===== config.mk =====
export PLATFORM = ihp-sg13g2
export DESIGN_NAME = panda_risc_v_wbk_arbiter
export DESIGN_NICKNAME = d
export VERILOG_FILES = /design/src/rtl/panda_risc_v_pkg.sv /design/src/rtl/panda_risc_v_rr_pick4.sv /design/src/rtl/panda_risc_v_wbk_arbiter.sv
export SDC_FILE = /design/constraint.sdc
export NUM_CORES = 1
export LEC_CHECK = 0
export BUFFER_PORTS_ARGS = -buffer_cell sg13g2_buf_2
export CAP_MARGIN = 20
export CELL_PAD_IN_SITES_DETAIL_PLACEMENT = 1
export CELL_PAD_IN_SITES_GLOBAL_PLACEMENT = 1
export CORE_UTILIZATION = 35
export DETAILED_ROUTE_END_ITERATION = 16
export PLACE_DENSITY_LB_ADDON = 0.1
export SYNTH_ARGS = -nofsm -noshare
export SYNTH_HDL_FRONTEND = slang
export SYNTH_SLANG_ARGS = --single-unit

===== constraint.sdc =====
create_clock -name clk -period 1.45 [get_ports clk]
set_input_delay 0.0725 -clock clk [delete_from_list [all_inputs] [get_ports clk]]
set_output_delay 0.0725 -clock clk [all_outputs]
set_load 0.02 [all_outputs]

===== src/rtl/panda_risc_v_pkg.sv =====
// Encodings shared by the write-back arbiter, dispatcher and commit logic.
// Source IDs appear on m_wbk_src; long indices drive the round-robin picker.
package panda_risc_v_pkg;

  localparam logic [2:0] SrcAlu = 3'd0;
  localparam logic [2:0] SrcLsu = 3'd1;
  localparam logic [2:0] SrcCsr = 3'd2;
  localparam logic [2:0] SrcMul = 3'd3;
  localparam logic [2:0] SrcDiv = 3'd4;

  localparam logic [1:0] LongLsu = 2'd0;
  localparam logic [1:0] LongCsr = 2'd1;
  localparam logic [1:0] LongMul = 2'd2;
  localparam logic [1:0] LongDiv = 2'd3;

  // Long index k maps to source ID k+1.
  function automatic logic [2:0] long_to_src(input logic [1:0] idx);
    return {1'b0, idx} + 3'd1;
  endfunction

endpackage


===== src/rtl/panda_risc_v_rr_pick4.sv =====
// Four-way round-robin picker: searches requests starting one past the
// last winner, wrapping index 3 back to 0.
module panda_risc_v_rr_pick4 (
  input  logic [3:0] req,
  input  logic [1:0] last,
  output logic [3:0] grant,
  output logic [1:0] idx,
  output logic       any
);

  logic       found;
  logic [1:0] pos;

  always_comb begin
    found = 1'b0;
    idx   = last;
    pos   = last;
    for (int k = 1; k <= 4; k++) begin
      pos = last + 2'(k);
      if (!found && req[pos]) begin
        found = 1'b1;
        idx   = pos;
      end
    end
    any   = |req;
    grant = any ? (4'b0001 << idx) : 4'b0000;
  end

endmodule


===== src/rtl/panda_risc_v_wbk_arbiter.sv =====
// Write-back arbiter: five result sources into one registered regfile port.
// ALU has priority unless long-latency units have waited starve_thr cycles.
module panda_risc_v_wbk_arbiter
  import panda_risc_v_pkg::*;
#(
  parameter int unsigned inst_id_width = 4,
  parameter int unsigned starve_thr    = 4
) (
  input  logic                     clk,
  input  logic                     sys_reset,

  input  logic [31:0]              s_alu_wbk_data,
  input  logic [4:0]               s_alu_wbk_rd_id,
  input  logic                     s_alu_wbk_rd_vld,
  input  logic [inst_id_width-1:0] s_alu_wbk_inst_id,
  input  logic                     s_alu_wbk_valid,
  output logic                     s_alu_wbk_ready,

  input  logic [31:0]              s_lsu_wbk_data,
  input  logic [4:0]               s_lsu_wbk_rd_id,
  input  logic                     s_lsu_wbk_rd_vld,
  input  logic [inst_id_width-1:0] s_lsu_wbk_inst_id,
  input  logic                     s_lsu_wbk_valid,
  output logic                     s_lsu_wbk_ready,

  input  logic [31:0]              s_csr_wbk_data,
  input  logic [4:0]               s_csr_wbk_rd_id,
  input  logic                     s_csr_wbk_rd_vld,
  input  logic [inst_id_width-1:0] s_csr_wbk_inst_id,
  input  logic                     s_csr_wbk_valid,
  output logic                     s_csr_wbk_ready,

  input  logic [31:0]              s_mul_wbk_data,
  input  logic [4:0]               s_mul_wbk_rd_id,
  input  logic                     s_mul_wbk_rd_vld,
  input  logic [inst_id_width-1:0] s_mul_wbk_inst_id,
  input  logic                     s_mul_wbk_valid,
  output logic                     s_mul_wbk_ready,

  input  logic [31:0]              s_div_wbk_data,
  input  logic [4:0]               s_div_wbk_rd_id,
  input  logic                     s_div_wbk_rd_vld,
  input  logic [inst_id_width-1:0] s_div_wbk_inst_id,
  input  logic                     s_div_wbk_valid,
  output logic                     s_div_wbk_ready,

  output logic [31:0]              m_wbk_data,
  output logic [4:0]               m_wbk_rd_id,
  output logic                     m_wbk_rd_vld,
  output logic [inst_id_width-1:0] m_wbk_inst_id,
  output logic [2:0]               m_wbk_src,
  output logic                     m_wbk_valid,
  input  logic                     m_wbk_ready
);

  logic                     slot_vld_q;
  logic [31:0]              slot_data_q;
  logic [4:0]               slot_rd_id_q;
  logic                     slot_rd_vld_q;
  logic [inst_id_width-1:0] slot_inst_id_q;
  logic [2:0]               slot_src_q;
  logic [1:0]               rr_last_q, rr_last_d;
  logic [2:0]               starve_cnt_q, starve_cnt_d;

  logic [3:0] long_vld, pick_grant;
  logic [1:0] pick_idx;
  logic       pick_any, grant_ok, starved, alu_win, grant_alu, grant_long;
  logic [2:0] sel_src;

  logic [31:0]              sel_data;
  logic [4:0]               sel_rd_id;
  logic                     sel_rd_vld;
  logic [inst_id_width-1:0] sel_inst_id;

  assign long_vld = {s_div_wbk_valid, s_mul_wbk_valid, s_csr_wbk_valid, s_lsu_wbk_valid};

  panda_risc_v_rr_pick4 u_pick (
    .req   (long_vld),
    .last  (rr_last_q),
    .grant (pick_grant),
    .idx   (pick_idx),
    .any   (pick_any)
  );

  assign grant_ok   = ~sys_reset & (~slot_vld_q | m_wbk_ready);
  assign starved    = 32'(starve_cnt_q) >= starve_thr;
  assign alu_win    = s_alu_wbk_valid & ~(starved & pick_any);
  assign grant_alu  = grant_ok & alu_win;
  assign grant_long = grant_ok & ~alu_win & pick_any;
  assign sel_src    = alu_win ? SrcAlu : long_to_src(pick_idx);

  assign s_alu_wbk_ready = grant_alu;
  assign s_lsu_wbk_ready = grant_long & pick_grant[LongLsu];
  assign s_csr_wbk_ready = grant_long & pick_grant[LongCsr];
  assign s_mul_wbk_ready = grant_long & pick_grant[LongMul];
  assign s_div_wbk_ready = grant_long & pick_grant[LongDiv];

  always_comb begin
    sel_data    = s_alu_wbk_data;
    sel_rd_id   = s_alu_wbk_rd_id;
    sel_rd_vld  = s_alu_wbk_rd_vld;
    sel_inst_id = s_alu_wbk_inst_id;
    unique case (sel_src)
      SrcLsu: begin
        sel_data = s_lsu_wbk_data; sel_rd_id = s_lsu_wbk_rd_id;
        sel_rd_vld = s_lsu_wbk_rd_vld; sel_inst_id = s_lsu_wbk_inst_id;
      end
      SrcCsr: begin
        sel_data = s_csr_wbk_data; sel_rd_id = s_csr_wbk_rd_id;
        sel_rd_vld = s_csr_wbk_rd_vld; sel_inst_id = s_csr_wbk_inst_id;
      end
      SrcMul: begin
        sel_data = s_mul_wbk_data; sel_rd_id = s_mul_wbk_rd_id;
        sel_rd_vld = s_mul_wbk_rd_vld; sel_inst_id = s_mul_wbk_inst_id;
      end
      SrcDiv: begin
        sel_data = s_div_wbk_data; sel_rd_id = s_div_wbk_rd_id;
        sel_rd_vld = s_div_wbk_rd_vld; sel_inst_id = s_div_wbk_inst_id;
      end
      default: ;
    endcase
  end

  // Waiting counts up whenever a long result is pending but not taken,
  // including cycles lost to output backpressure.
  always_comb begin
    rr_last_d    = rr_last_q;
    starve_cnt_d = starve_cnt_q;
    if (grant_long) begin
      rr_last_d    = pick_idx;
      starve_cnt_d = 3'd0;
    end else if (pick_any && starve_cnt_q != 3'd7) begin
      starve_cnt_d = starve_cnt_q + 3'd1;
    end
  end

  always_ff @(posedge clk) begin
    if (sys_reset) begin
      slot_vld_q     <= 1'b0;
      slot_data_q    <= '0;
      slot_rd_id_q   <= '0;
      slot_rd_vld_q  <= 1'b0;
      slot_inst_id_q <= '0;
      slot_src_q     <= '0;
      rr_last_q      <= LongDiv;
      starve_cnt_q   <= 3'd0;
    end else begin
      rr_last_q    <= rr_last_d;
      starve_cnt_q <= starve_cnt_d;
      if (grant_alu || grant_long) begin
        slot_vld_q     <= 1'b1;
        slot_data_q    <= sel_data;
        slot_rd_id_q   <= sel_rd_id;
        slot_rd_vld_q  <= sel_rd_vld;
        slot_inst_id_q <= sel_inst_id;
        slot_src_q     <= sel_src;
      end else if (m_wbk_ready) begin
        slot_vld_q <= 1'b0;
      end
    end
  end

  assign m_wbk_valid   = slot_vld_q & ~sys_reset;
  assign m_wbk_data    = slot_data_q;
  assign m_wbk_rd_id   = slot_rd_id_q;
  assign m_wbk_rd_vld  = slot_rd_vld_q;
  assign m_wbk_inst_id = slot_inst_id_q;
  assign m_wbk_src     = slot_src_q;

endmodule


# [Yosys cells after proc, flatten, opt, wreduce, memory -nomap -nowiden]
# Cells that the tools add are included.
[totals] out_inout_bits=51 regBits=51 input_bits=218 wordCells=74
[classes] shift=1 mux=23 order_cmp=5 n_addsub=5 reduce_logical=11 eq_ne=5 n_bitwise=16
[ops] op="$pmux W32 S4" n=1
[ops] op="$pmux W5 S4" n=1
[ops] op="$pmux W4 S4" n=1
[ops] op="$lt A2 B3 Y1 const B" n=4
[ops] op="$and A1 B1 Y1" n=11
[ops] op="$mux W1" n=9
[ops] op="$bmux W1 S2" n=4
[ops] op="$mux W2" n=4
[ops] op="$eq A3 B2 Y1 const B" n=2
[ops] op="$add A2 B2 Y2 const B" n=2
[ops] op="$logic_and A1 B1 Y1" n=4
[ops] op="$mux W4" n=1
[ops] op="$not A1 Y1" n=4
[ops] op="$pmux W1 S4" n=1
[ops] op="$reduce_or A4 Y1" n=1
[ops] op="$shl A1 B2 Y4 const A" n=1
[ops] op="$add A2 B1 Y3 const B" n=1
[ops] op="$add A3 B1 Y3 const B" n=1
[ops] op="$eq A3 B1 Y1 const B" n=1
[ops] op="$eq A3 B3 Y1 const B" n=1
[ops] op="$ge A3 B3 Y1 const B" n=1
[ops] op="$logic_not A1 Y1" n=3
[ops] op="$mux W3" n=1
[ops] op="$ne A3 B3 Y1 const B" n=1
[ops] op="5 further kinds" n=5

# [Logic depth before layout (Yosys ltp)]
# Gate-level depths: netlist (run 1).
[depth] word_depth=17 mapped_depth=10 depth_no_buf=6

# [Cells and area by module]
# From an unflattened synthesis (run 1), not the netlist that was laid out.
[unflattened] cells_unflattened=379 area_unflattened_um2=6803.9
[by_module_without_submodules] mod="panda_risc_v_wbk_arbiter" area_each_um2=6432.0 cells_per_inst=342 seq_area_each_um2=2498.4 n_inst=1
[by_module_without_submodules] mod="panda_risc_v_rr_pick4" area_each_um2=371.9 cells_per_inst=37 seq_area_each_um2=0.0 n_inst=1

# [Worst setup path after synthesis (run 1)]
# OpenSTA, ideal clock, no wires.
[synth_path] path_type="register to register" start="register rr_last_q[1]" end="register slot_src_q[2], in the netlist m_wbk_src[2]" t_arrival_ns=1.139 n_path_buf=4 period_less_slack_ns=1.262 setup_slack_ns=0.188 stages_incl_launch_ff=11 cell_sequence="dfrbpq_1 buf_8 a21o_2 nand3_1 buf_2 nand2_2 buf_8 buf_8 nor3_1 a21oi_1 nor2_1"
[synth_via] elab_chain_len=15 word_cells_on_any_way=26 classes_between="4 x add/sub; 16 x mux; 6 x reduce/logical"
[synth_lines] item="start: declaration" line_no="panda_risc_v_wbk_arbiter.sv:62" source="logic [1:0] rr_last_q, rr_last_d;"
[synth_lines] item="start signal: assignment" line_no="panda_risc_v_wbk_arbiter.sv:145" source="rr_last_q <= LongDiv;"
[synth_lines] item="start signal: assignment" line_no="panda_risc_v_wbk_arbiter.sv:148" source="rr_last_q <= rr_last_d;"
[synth_lines] item="$add A2 B1 Y2" line_no="panda_risc_v_rr_pick4.sv:19" source="pos = last + 2'(k);"
[synth_lines] item="$bmux W1 S2" line_no="panda_risc_v_rr_pick4.sv:20" source="if (!found && req[pos]) begin"
[synth_lines] item="$mux W1 (implied by the code)" line_no="panda_risc_v_rr_pick4.sv:20"
[synth_lines] item="$mux W1" line_no="panda_risc_v_rr_pick4.sv:20"
[synth_lines] item="$logic_not A1 Y1" line_no="panda_risc_v_rr_pick4.sv:20"
[synth_lines] item="$logic_and A1 B1 Y1" line_no="panda_risc_v_rr_pick4.sv:20"
[synth_lines] item="$mux W1" line_no="panda_risc_v_rr_pick4.sv:20"
[synth_lines] item="$logic_not A1 Y1" line_no="panda_risc_v_rr_pick4.sv:20"
[synth_lines] item="$logic_and A1 B1 Y1" line_no="panda_risc_v_rr_pick4.sv:20"
[synth_lines] item="$mux W1" line_no="panda_risc_v_rr_pick4.sv:20"
[synth_lines] item="$logic_not A1 Y1" line_no="panda_risc_v_rr_pick4.sv:20"
[synth_lines] item="$logic_and A1 B1 Y1" line_no="panda_risc_v_rr_pick4.sv:20"
[synth_lines] item="$mux W2 *" line_no="panda_risc_v_rr_pick4.sv:20"
[synth_lines] item="$add A2 B1 Y3 *" line_no="panda_risc_v_pkg.sv:18" source="return {1'b0, idx} + 3'd1;"
[synth_lines] item="$mux W3 *" line_no="panda_risc_v_wbk_arbiter.sv:90" source="assign sel_src = alu_win ? SrcAlu : long_to_src(pick_idx);"
[synth_lines] item="end signal: assignment" line_no="panda_risc_v_wbk_arbiter.sv:156" source="slot_src_q <= sel_src;"
[synth_lines] item="end: declaration" line_no="panda_risc_v_wbk_arbiter.sv:61" source="logic [2:0] slot_src_q;"
# Mark *: on every way between the ends. The rest lies on a longest branch, timed or not. The select of a mux whose other input is x is not followed.
# A chain may end at the register's enable or synchronous reset.

# [Worst setup path in the final report (run 1)]
[layout_path] start="register rr_last_q[1]" end="register slot_data_q[0], in the netlist m_wbk_data[0]"
[layout_via] elab_chain_len=17 word_cells_on_any_way=31 classes_between="4 x add/sub; 4 x eq/ne; 17 x mux; 6 x reduce/logical"
[layout_lines] item="$add A2 B1 Y2" line_no="panda_risc_v_rr_pick4.sv:19"
[layout_lines] item="$bmux W1 S2" line_no="panda_risc_v_rr_pick4.sv:20"
[layout_lines] item="$mux W1 (implied by the code)" line_no="panda_risc_v_rr_pick4.sv:20"
[layout_lines] item="$mux W1" line_no="panda_risc_v_rr_pick4.sv:20"
[layout_lines] item="$logic_not A1 Y1" line_no="panda_risc_v_rr_pick4.sv:20"
[layout_lines] item="$logic_and A1 B1 Y1" line_no="panda_risc_v_rr_pick4.sv:20"
[layout_lines] item="$mux W1" line_no="panda_risc_v_rr_pick4.sv:20"
[layout_lines] item="$logic_not A1 Y1" line_no="panda_risc_v_rr_pick4.sv:20"
[layout_lines] item="$logic_and A1 B1 Y1" line_no="panda_risc_v_rr_pick4.sv:20"
[layout_lines] item="$mux W1" line_no="panda_risc_v_rr_pick4.sv:20"
[layout_lines] item="$logic_not A1 Y1" line_no="panda_risc_v_rr_pick4.sv:20"
[layout_lines] item="$logic_and A1 B1 Y1" line_no="panda_risc_v_rr_pick4.sv:20"
[layout_lines] item="$mux W2 *" line_no="panda_risc_v_rr_pick4.sv:20"
[layout_lines] item="$add A2 B1 Y3 *" line_no="panda_risc_v_pkg.sv:18"
[layout_lines] item="$mux W3 *" line_no="panda_risc_v_wbk_arbiter.sv:90"
[layout_lines] item="$eq A3 B3 Y1 (tied with other cells)" line_no="panda_risc_v_wbk_arbiter.sv:103" source="unique case (sel_src)"
[layout_lines] item="$pmux W32 S4 *" line_no="panda_risc_v_wbk_arbiter.sv:103"
[layout_lines] item="end signal: assignment" line_no="panda_risc_v_wbk_arbiter.sv:152" source="slot_data_q <= sel_data;"
[layout_lines] item="end: declaration" line_no="panda_risc_v_wbk_arbiter.sv:57" source="logic [31:0] slot_data_q;"
# Marks and branches as above.

==> results of run 1 <==
==> power by group through the flow <==
| stage | combinational [mW] | sequential (mW) | clock [mW] |
|---|---|---|---|
| final | 1.24 | 2.08 | 0.870 |
| after global routing | 1.35 | 2.08 | 0.952 |
| after CTS | 1.21 | 2.08 | 0.889 |
| after detailed placement | 1.20 | 2.09 | 0 |
| after global placement | 1.17 | 2.09 | 0 |
| after floorplan | 0.701 | 2.14 | 0 |
==> per-stage QoR <==
| stage | area (um2) | setup slack (ps) | setup TNS [ps] | hold WS (ps) | util, % |
|---|---|---|---|---|---|
| 6_report | 10890 | 87.14 | 0 | 79.37 | 51.79 |
| 5_1_grt | 10890 | -3.436 | -3.436 | 63.22 | 51.79 |
| 4_1_cts | 10740 | 3.898 | 0 | 66.82 | 51.06 |
| 3_5_place_dp | 10440 | -47.63 | -72.02 | 269.6 | 49.63 |
| 3_3_place_gp | 10440 | 75.59 | 0 | 268.4 | 49.63 |
| 2_1_floorplan | 7929 | 188.0 | 0 | 198.4 | - |
==> cell usage in the layout (no fill, tap or decap), drive strengths merged <==
cell type  count
a21o           2
a21oi         50
a221oi        29
a22oi         11
and2          16
and3           2
and4           1
buf          373
dfrbpq        51
inv           36
mux2          21
mux4          14
nand2         10
nand2b        23
nand3         30
nand3b         2
nor2          50
nor2b          1
nor3           8
nor4          15
o21ai         69
or3            1
or4            1
tiehi         51
xnor2          1
==> flip-flops by register name, indices dropped and copies added, names as in the netlist <==
register       cells
m_wbk_data        32
m_wbk_rd_id        5
m_wbk_inst_id      4
m_wbk_src          3
starve_cnt_q       3
rr_last_q          2
m_wbk_rd_vld       1
slot_vld_q         1
==> cells by family (layout without fill, tap and decap cells) <==
logic type / Yosys count / in the layout / synth area share [%]
compound gates: 161 / 161 / 22.56
mux: 35 / 35 / 12.09
buf+inv: 87 / 409 / 12.16
other cells: 1 / 51 / 0.09593
simple gates: 160 / 160 / 19.88
xor+xnor: 1 / 1 / 0.1919
flops: 51 / 51 / 33.02
==> area by class of cell <==
class | instances | area [um2]
Clock buffer | 9 | 212.3
Multi-Input combinational cell | 357 | 4153
Tie cell | 51 | 370.1
Fill cell | 1563 | 10140
Sequential cell | 51 | 2502
Timing Repair Buffer | 364 | 3458
Inverter | 31 | 168.7
Clock inverter | 5 | 27.22
==> worst paths after layout <==
check | start | endpoint | slack [ps] | cells past startpoint
setup / recovery | rr_last_q[1] | m_wbk_data[0] | 90 | 7
hold / removal | s_alu_wbk_data[25] | m_wbk_data[25] | 80 | 3
setup reg to reg | rr_last_q[1] | m_wbk_data[0] | 90 | 7
hold reg to reg | m_wbk_src[0] | m_wbk_src[0] | 300 | 2
==> worst max-delay path: cells and delay by family (launching register included) <==
| kind | cells | cell delay, ps |
|---|---|---|
| AO/OA/AOI/OAI | 2 | 270 |
| AND/OR/NAND/NOR | 3 | 540 |
| flip-flops | 1 | 220 |
| buffers and inverters | 2 | 210 |
==> repair_timing <==
item | CTS | global route
setup buffers | 6 | 7
pin swaps | 2 | 8
hold buffers | 0 | 0
hold endpoints to repair | 0 | 0
gates resized for setup | 5 | 34
endpoints found under the setup margin | 8 | 44
==> layer usage <==
layer   vias up  global-route usage [%]
Metal2     2299                   27.82
Metal4        0                 0.08126
Metal5        -                       0
Metal1     2543                       -
Metal3      100                   15.48
==> run metrics, run 1 <==
Syn-to-layout area delta=43.96%; Net Sw Power=1.053 mW; Core Region=21030 um2; Syn Area/Cell=15.25 um2; Crit-path slowest cell=dfrbpq_2; internal cell power=3.132 mW; CP cell instances=buf_1, nor3_2, nor2_2, buf_1, nor3_2, a21oi_1, a221oi_1; I/O Pins=269; Num CTS Buffers=9; final antenna diode count=0; Chip Width=182.0 um; DR WL/cell=30.71 um; clk root buf=buf_8; Post-DP HPWL=22810 um; Worst Path Max Fanout=8; clk sinks=51; YS warnings=1; Yosys cell types=35; static leakage=610.8 nW; GPL Wtd Cong=0.5774; PortBufs=268; initial antenna violation count=0; total of max-cap violations=0; GRT Residual Overflow=0; Worst setup EP type=register; Final setup viols=0; Metal3 routed WL=11060 um; leading area contributor after synthesis=dfrbpq_1; Critical Path Start Type=register; gr usage total=10.49%; Hold Crit Class=input port to register; DRC violations left=0; number of synthesized register bits=51; Area contributors post-synth=dfrbpq_1 33%, o21ai_1 8.3%, mux4_1 7.1%; Sw Ratio=25.15%; die area=33130 um2; FMAX=733.7 MHz; Seq/Total Area, Yosys=33.02%; Combinational Power Share=29.6%; via count=4942; Clock power frac=20.8%; CTS tree=done; Tmin final=1363 ps; CP Class=register to register; Synth Instances=496; maximum vdd ir drop=3740 uV; Die Span Y=182.0 um; count leader, synth=o21ai_1; drt initial violations=277; status=completed; Via density=5.694; H-tree levels=3; Placed Cells incl. Taps=843; router iterations before antenna repair=4; max-fanout violation count=0; final setup skew=4.766 ps; clk slew on worst S/H paths=30 ps; layout net count=1083; ANT nets after route=0; Clock Path Buffers=2; fin. max-slew vios=0; WL Metal2=14970 um; Slew headroom=91.44%; largest net degree at the start of global routing=9; RSZ-0062 raised after global routing=true; Final Cycle Share=93.99%; Critical Path RT=1490 ps; Post-Syn Area=7566 um2; sequential share of power=49.6%; tap cells=0; critical path's largest stage delay=220 ps; WL final=26660 um; Clock Latency Late Sink=190 ps; uppermost routed layer=Metal4; Worst EP arrival=1400 ps; ys flop type=dfrbpq_1; WL Metal4=623 um; PwrDens=384.3 nW/um2; Hold Fails Final Rpt=0; row cnt=38; first-pass GRT wire length=39070 um; share of post-route cells with drive strength above 1=41.59%; Pwr Total=4.186 mW; slew at the pin with the worst max-slew slack=214.7 ps; initial core utilization=35.98%; fin cells=868; vias in the first global route=5264; leading cell types by count after synthesis=69 x o21ai_1, 51 x dfrbpq_1, 49 x nor2_1, 39 x a21oi_1, 31 x inv_1; Yosys top cell area share=33.02%
Power figures use the tool's default switching activity.
==> run 2: changes to the inputs <==
--- a/constraint.sdc
+++ b/constraint.sdc
@@ -3,2 +3,2 @@
 set_output_delay 0.0725 -clock clk [all_outputs]
-set_load 0.02 [all_outputs]
+set_load 0.05 [all_outputs]
==> run 2 against run 1 <==
Compared with the run above: design area is essentially flat; clock power fell by 1%; clock skew about the same; die area stayed put; combinational power is 9.7% higher; largest power group unchanged.
==> run metrics, run 2 (synthesis results as in run 1) <==
Metal3 routed WL=11430 um; total negative slack=0 ps; WL final=26950 um; GPL Wtd Cong=0.5912; Via density=5.719; uppermost routed layer=Metal4; CTS tree=done; post-place instance area=10480 um2; DRC violations left=0; Hold Fails Final Rpt=0; clk slew on worst S/H paths=30 ps; Reg-to-Reg Start=starve_cnt_q[2]; Critical Path Start Type=register; via count=4981; Slew headroom=91.19%; PwrDens=394.4 nW/um2; static leakage=612.6 nW; tap cells=0; Chip Width=182.0 um; Worst Path Max Fanout=4; Worst EP arrival=1400 ps; Final Cycle Share=95.75%; final setup skew=4.495 ps; Combinational Power Share=31.6%; Hold Crit Class=input port to register; pre-CTS setup slack=-2.517 ps; Critical Path RT=1460 ps; H-tree levels=3; slew at the pin with the worst max-slew slack=220.9 ps; Clock Path Buffers=2; Num CTS Buffers=9; Worst setup EP type=register; Placed Cells incl. Taps=849; initial core utilization=35.98%; Syn-to-layout area delta=43.84%; Tmin final=1388 ps; Final WS setup=61.68 ps; Final setup viols=0; register area=2504 um2; DR WL/cell=30.94 um; CP Class=register to register; Critical Path End=m_wbk_data[23]; final antenna diode count=0; router iterations before antenna repair=5; Core Region=21030 um2; maximum vdd ir drop=6565 uV; finished layout cell area=10880 um2; clk root buf=buf_8; reg-to-reg endpoint=m_wbk_data[23]; FMAX=720.3 MHz; Net Sw Power=1.166 mW; vias in the first global route=5261; largest net degree at the start of global routing=9; Largest register FFs=32; Clock power frac=20.0%; area of the multi-input gates=4164 um2; clk sinks=51; Pwr Total=4.292 mW; WL Metal2=14930 um; total of max-cap violations=0; commonest non-fill, non-tap cell in the layout=buf_2; first-pass GRT wire length=39320 um; ANT nets after route=0; layout net count=1086; I/O Pins=269; die area=33130 um2; status=completed; R2R Setup Slk=60 ps; WHS=82.24 ps; row cnt=38; WL Metal4=587 um; Clock Latency Late Sink=180 ps; Die Span Y=182.0 um; drt initial violations=297; Post-DP HPWL=23140 um; fill count=1560; max-fanout violation count=0; share of post-route cells with drive strength above 1=40.76%; GRT Residual Overflow=0; Sw Ratio=27.16%; PortBufs=268; Worst Reg-to-Reg Cells=9; fin. max-slew vios=0; Setup crit start=starve_cnt_q[2]; gr usage total=10.59%; sequential share of power=48.4%; most frequent cells in the layout=292 x buf_2, 69 x o21ai_1, 54 x buf_1, 51 x tiehi; internal cell power=3.126 mW; RSZ-0062 raised after global routing=true; initial antenna violation count=0; fin cells=871; Core Util, Final=51.75%
## run 2: changes by cell type in the layout (fill, tap and decap cells not counted)
| cell | delta |
|---|---|
| and3_1 | +1 |
| and3_2 | -1 |
| buf_2 | -8 |
| nor4_2 | +1 |
| dfrbpq_2 | +1 |
| buf_8 | -4 |
| buf_4 | +5 |
| buf_1 | +10 |
| nor4_1 | -1 |
| dfrbpq_1 | -1 |
## run 2: power by group through the flow
stage / sequential (mW) / combinational (mW) / clock, mW
floorplan: 2.25 / 0.710 / 0
global placement: 2.09 / 1.29 / 0
detailed placement: 2.09 / 1.32 / 0
CTS: 2.08 / 1.33 / 0.876
global route: 2.08 / 1.46 / 0.930
finish: 2.08 / 1.36 / 0.860
## run 2: critical path, stage by stage, from the launching register on
cell and delay (ps):
dfrbpq_2 200, inv_1 50, o21ai_1 160, buf_1 120, buf_1 80, buf_1 100, and2_1 100, mux4_1 160
nor2_1 40, nor4_1 200
## run 2: cell type report
type,instances,share of cell area [%]
tie cells,51,3.401
flip-flops and latches,51,23.01
repair buffers,367,31.58
clock buffers,9,1.951
multi-input cells,357,38.26
inverters,31,1.551
clock inverters,5,0.2501
## run 2: routing by layer
layer   track usage, %  vias up
Metal1               -     2539
Metal2           27.94     2337
Metal3           15.74      105
Metal4          0.1083        0
Metal5               0        -
## run 2: how the worst min path moves through the flow
| stage | to | slack (ps) | cells past startpoint | start |
|---|---|---|---|---|
| finish | m_wbk_data[29] | 80 | 2 | sys_reset |
| global route | m_wbk_rd_id[1] | 80 | 3 | s_alu_wbk_rd_id[1] |
| CTS | m_wbk_rd_id[1] | 70 | 3 | s_alu_wbk_rd_id[1] |
| detailed placement | m_wbk_data[29] | 270 | 2 | sys_reset |
| global placement | m_wbk_data[29] | 260 | 2 | sys_reset |
| floorplan | m_wbk_data[21] | 200 | 2 | s_alu_wbk_data[21] |
## run 2: repair_timing
action                                  CTS  global route
setup buffers                             2             7
pin swaps                                 1             8
hold buffers                              0             0
resized for setup                         3            27
endpoints found under the setup margin    6            43
==> run 3: changes to the inputs <==
Settings changed: CORE_UTILIZATION 35 to 25.
==> run 3 against run 2 <==
Compared with the run above: register-to-register slack better by 30 ps; non-clock buffer count down 3; clock skew decreased by 1.4 ps; first-iteration DRC count down 18%; core utilization decreased by 15 points; fmax increased by 2.1%; design area increased by 0.33%; via count shrank 3.6%; sequential power hardly changed; worst hold slack lost 15 ps; count of clock-buffer cells in the layout unchanged; sequential share of layout area decreased by 0.076 points; critical endpoint is now m_wbk_data[12]; highest routed layer unchanged.
==> run metrics, run 3 (synthesis results as in run 1) <==
final antenna diode count=0; CTS tree=done; initial core utilization=25.67%; CP cell instances=buf_1, or3_1, buf_2, buf_1, nand3_1, a21oi_1, o21ai_1, a221oi_1; gr busiest metal=Metal2; clk root buf=buf_8; GRT Residual Overflow=0; Crit-path slowest cell=dfrbpq_2; Hold EP=slot_vld_q; Chip Width=209.0 um; Syn-to-layout area delta=44.32%; Core Util, Final=37.05%; max-fanout violation count=0; Hold Path Depth=2; status=completed; I/O Pins=269; Num CTS Buffers=9; GPL Wtd Cong=0.6118; static leakage=1139 nW; RSZ-0062 raised after global routing=true; gr usage total=8.655%; PwrDens=395.5 nW/um2; initial antenna violation count=0; commonest non-fill, non-tap cell in the layout=buf_2; Largest register FFs=32; ANT nets after route=0; Critical Path RT=1490 ps; maximum vdd ir drop=5755 uV; via count=4804; Core Region=29470 um2; hold_buf cts=0; post-place instance area=10530 um2; Metal3 routed WL=13020 um; R2R Setup Slk=90 ps; DR WL/cell=33.19 um; Die Span Y=209.0 um; Worst Path Max Fanout=8; most frequent cells in the layout=287 x buf_2, 69 x o21ai_1, 52 x buf_1, 51 x tiehi; fin. max-slew vios=0; drt initial violations=243; Post-DP HPWL=24990 um; reg-to-reg endpoint=m_wbk_data[12]; H-tree levels=3; clk sinks=51; slew at the pin with the worst max-slew slack=226.0 ps; Reg-to-Reg Start=rr_last_q[1]; WL final=28810 um; critical path's largest stage delay=230 ps; Hold Fails Final Rpt=0; WL Metal4=329 um; Worst EP arrival=1400 ps; Global Route Metal2 Usage=21.32%; CP Class=register to register; Clock Latency Late Sink=190 ps; Worst Reg-to-Reg Cells=8; Metal4 Track Usage GR=0%; FMAX=735.5 MHz; worst path bufs/invs=3; first-pass GRT wire length=42030 um; Hold Crit Class=input port to register; Slew headroom=90.99%; Clock Path Buffers=2; share of post-route cells with drive strength above 1=40.78%; router iterations before antenna repair=4; Worst setup EP type=register; DRC violations left=0; PortBufs=268; Tmin final=1360 ps; Via density=5.535; Final setup viols=0; clk slew on worst S/H paths=30 ps; finished layout cell area=10920 um2; total of max-cap violations=0; Critical Path Start Type=register; tap cells=0; Setup crit start=rr_last_q[1]; final setup skew=3.081 ps; largest net degree at the start of global routing=9; WL Metal2=15460 um; layout net count=1083; min-delay src=sys_reset; Top cell by count, worst path=buf_1; Pwr Total=4.319 mW; Final Cycle Share=93.77%; row cnt=45; Worst path top cell family by delay=buffers and inverters; die area=43670 um2; vias in the first global route=5392; grt Metal3 use=14.06%
run 3: cell count changes in the layout (fill, tap and decap cells not counted):
cell	delta
buf_4	+2
and2_2	-1
nor4_2	-1
buf_8	+1
buf_16	+1
nor4_1	+1
buf_2	-5
nand2_2	+1
nor3_2	+1
nor3_1	-1
and2_1	+1
buf_1	-2
nand2_1	-1
run 3: metal layers:
layer | vias up | share of wire (%)
Metal1 | 2535 | -
Metal2 | 2212 | 54
Metal3 | 57 | 45
Metal4 | 0 | 1.1
Metal5 | - | 0
run 3: per-stage QoR:
stage / hold WS [ps] / setup WS, ps / std cells / setup TNS, ps
CTS: 55.88 / 4.058 / 865 / 0
detailed placement: 267.9 / -19.99 / 849 / -19.99
floorplan: 198.4 / 102.0 / 546 / 0
global route: 63.04 / -15.31 / 868 / -35.16
finish: 67.09 / 90.39 / 868 / 0
global placement: 261.9 / 59.10 / 849 / 0
run 3: cell type report:
| class | instances | area [um2] |
|---|---|---|
| Clock inverter | 5 | 27.22 |
| Multi-Input combinational cell | 357 | 4162 |
| Inverter | 31 | 168.7 |
| Tie cell | 51 | 370.1 |
| Sequential cell | 51 | 2504 |
| Fill cell | 2241 | 18560 |
| Clock buffer | 9 | 212.3 |
| Timing Repair Buffer | 364 | 3475 |
run 3: where the power goes:
group / switching, mW / total (mW) / internal, mW
Sequential: 0.0424 / 2.08 / 2.04
Clock: 0.395 / 0.863 / 0.468
Combinational: 0.741 / 1.38 / 0.636
Total: 1.18 / 4.32 / 3.14
run 3: timing repair:
item	CTS	global route
setup buffers	2	3
pin swaps	1	4
gates resized for setup	7	23
endpoints found under the setup margin	7	40
run 3: worst max-delay path by stage:
stage | endpoint | slack [ps] | cells past startpoint
2_1_floorplan | s_mul_wbk_ready | 100 | 7
3_3_place_gp | m_wbk_rd_id[0] | 60 | 8
3_5_place_dp | m_wbk_inst_id[1] | -20 | 8
4_1_cts | m_wbk_data[22] | 4 | 8
5_1_grt | m_wbk_data[12] | -20 | 8
6_report | m_wbk_data[12] | 90 | 8
run 3: worst register-to-register path, stage delays in order, from the launching register on:
cell      delay (ps)
dfrbpq_2         230
buf_1            100
or3_1            110
buf_2            130
buf_1            200
nand3_1          120
a21oi_1           90
o21ai_1           90
a221oi_1         160
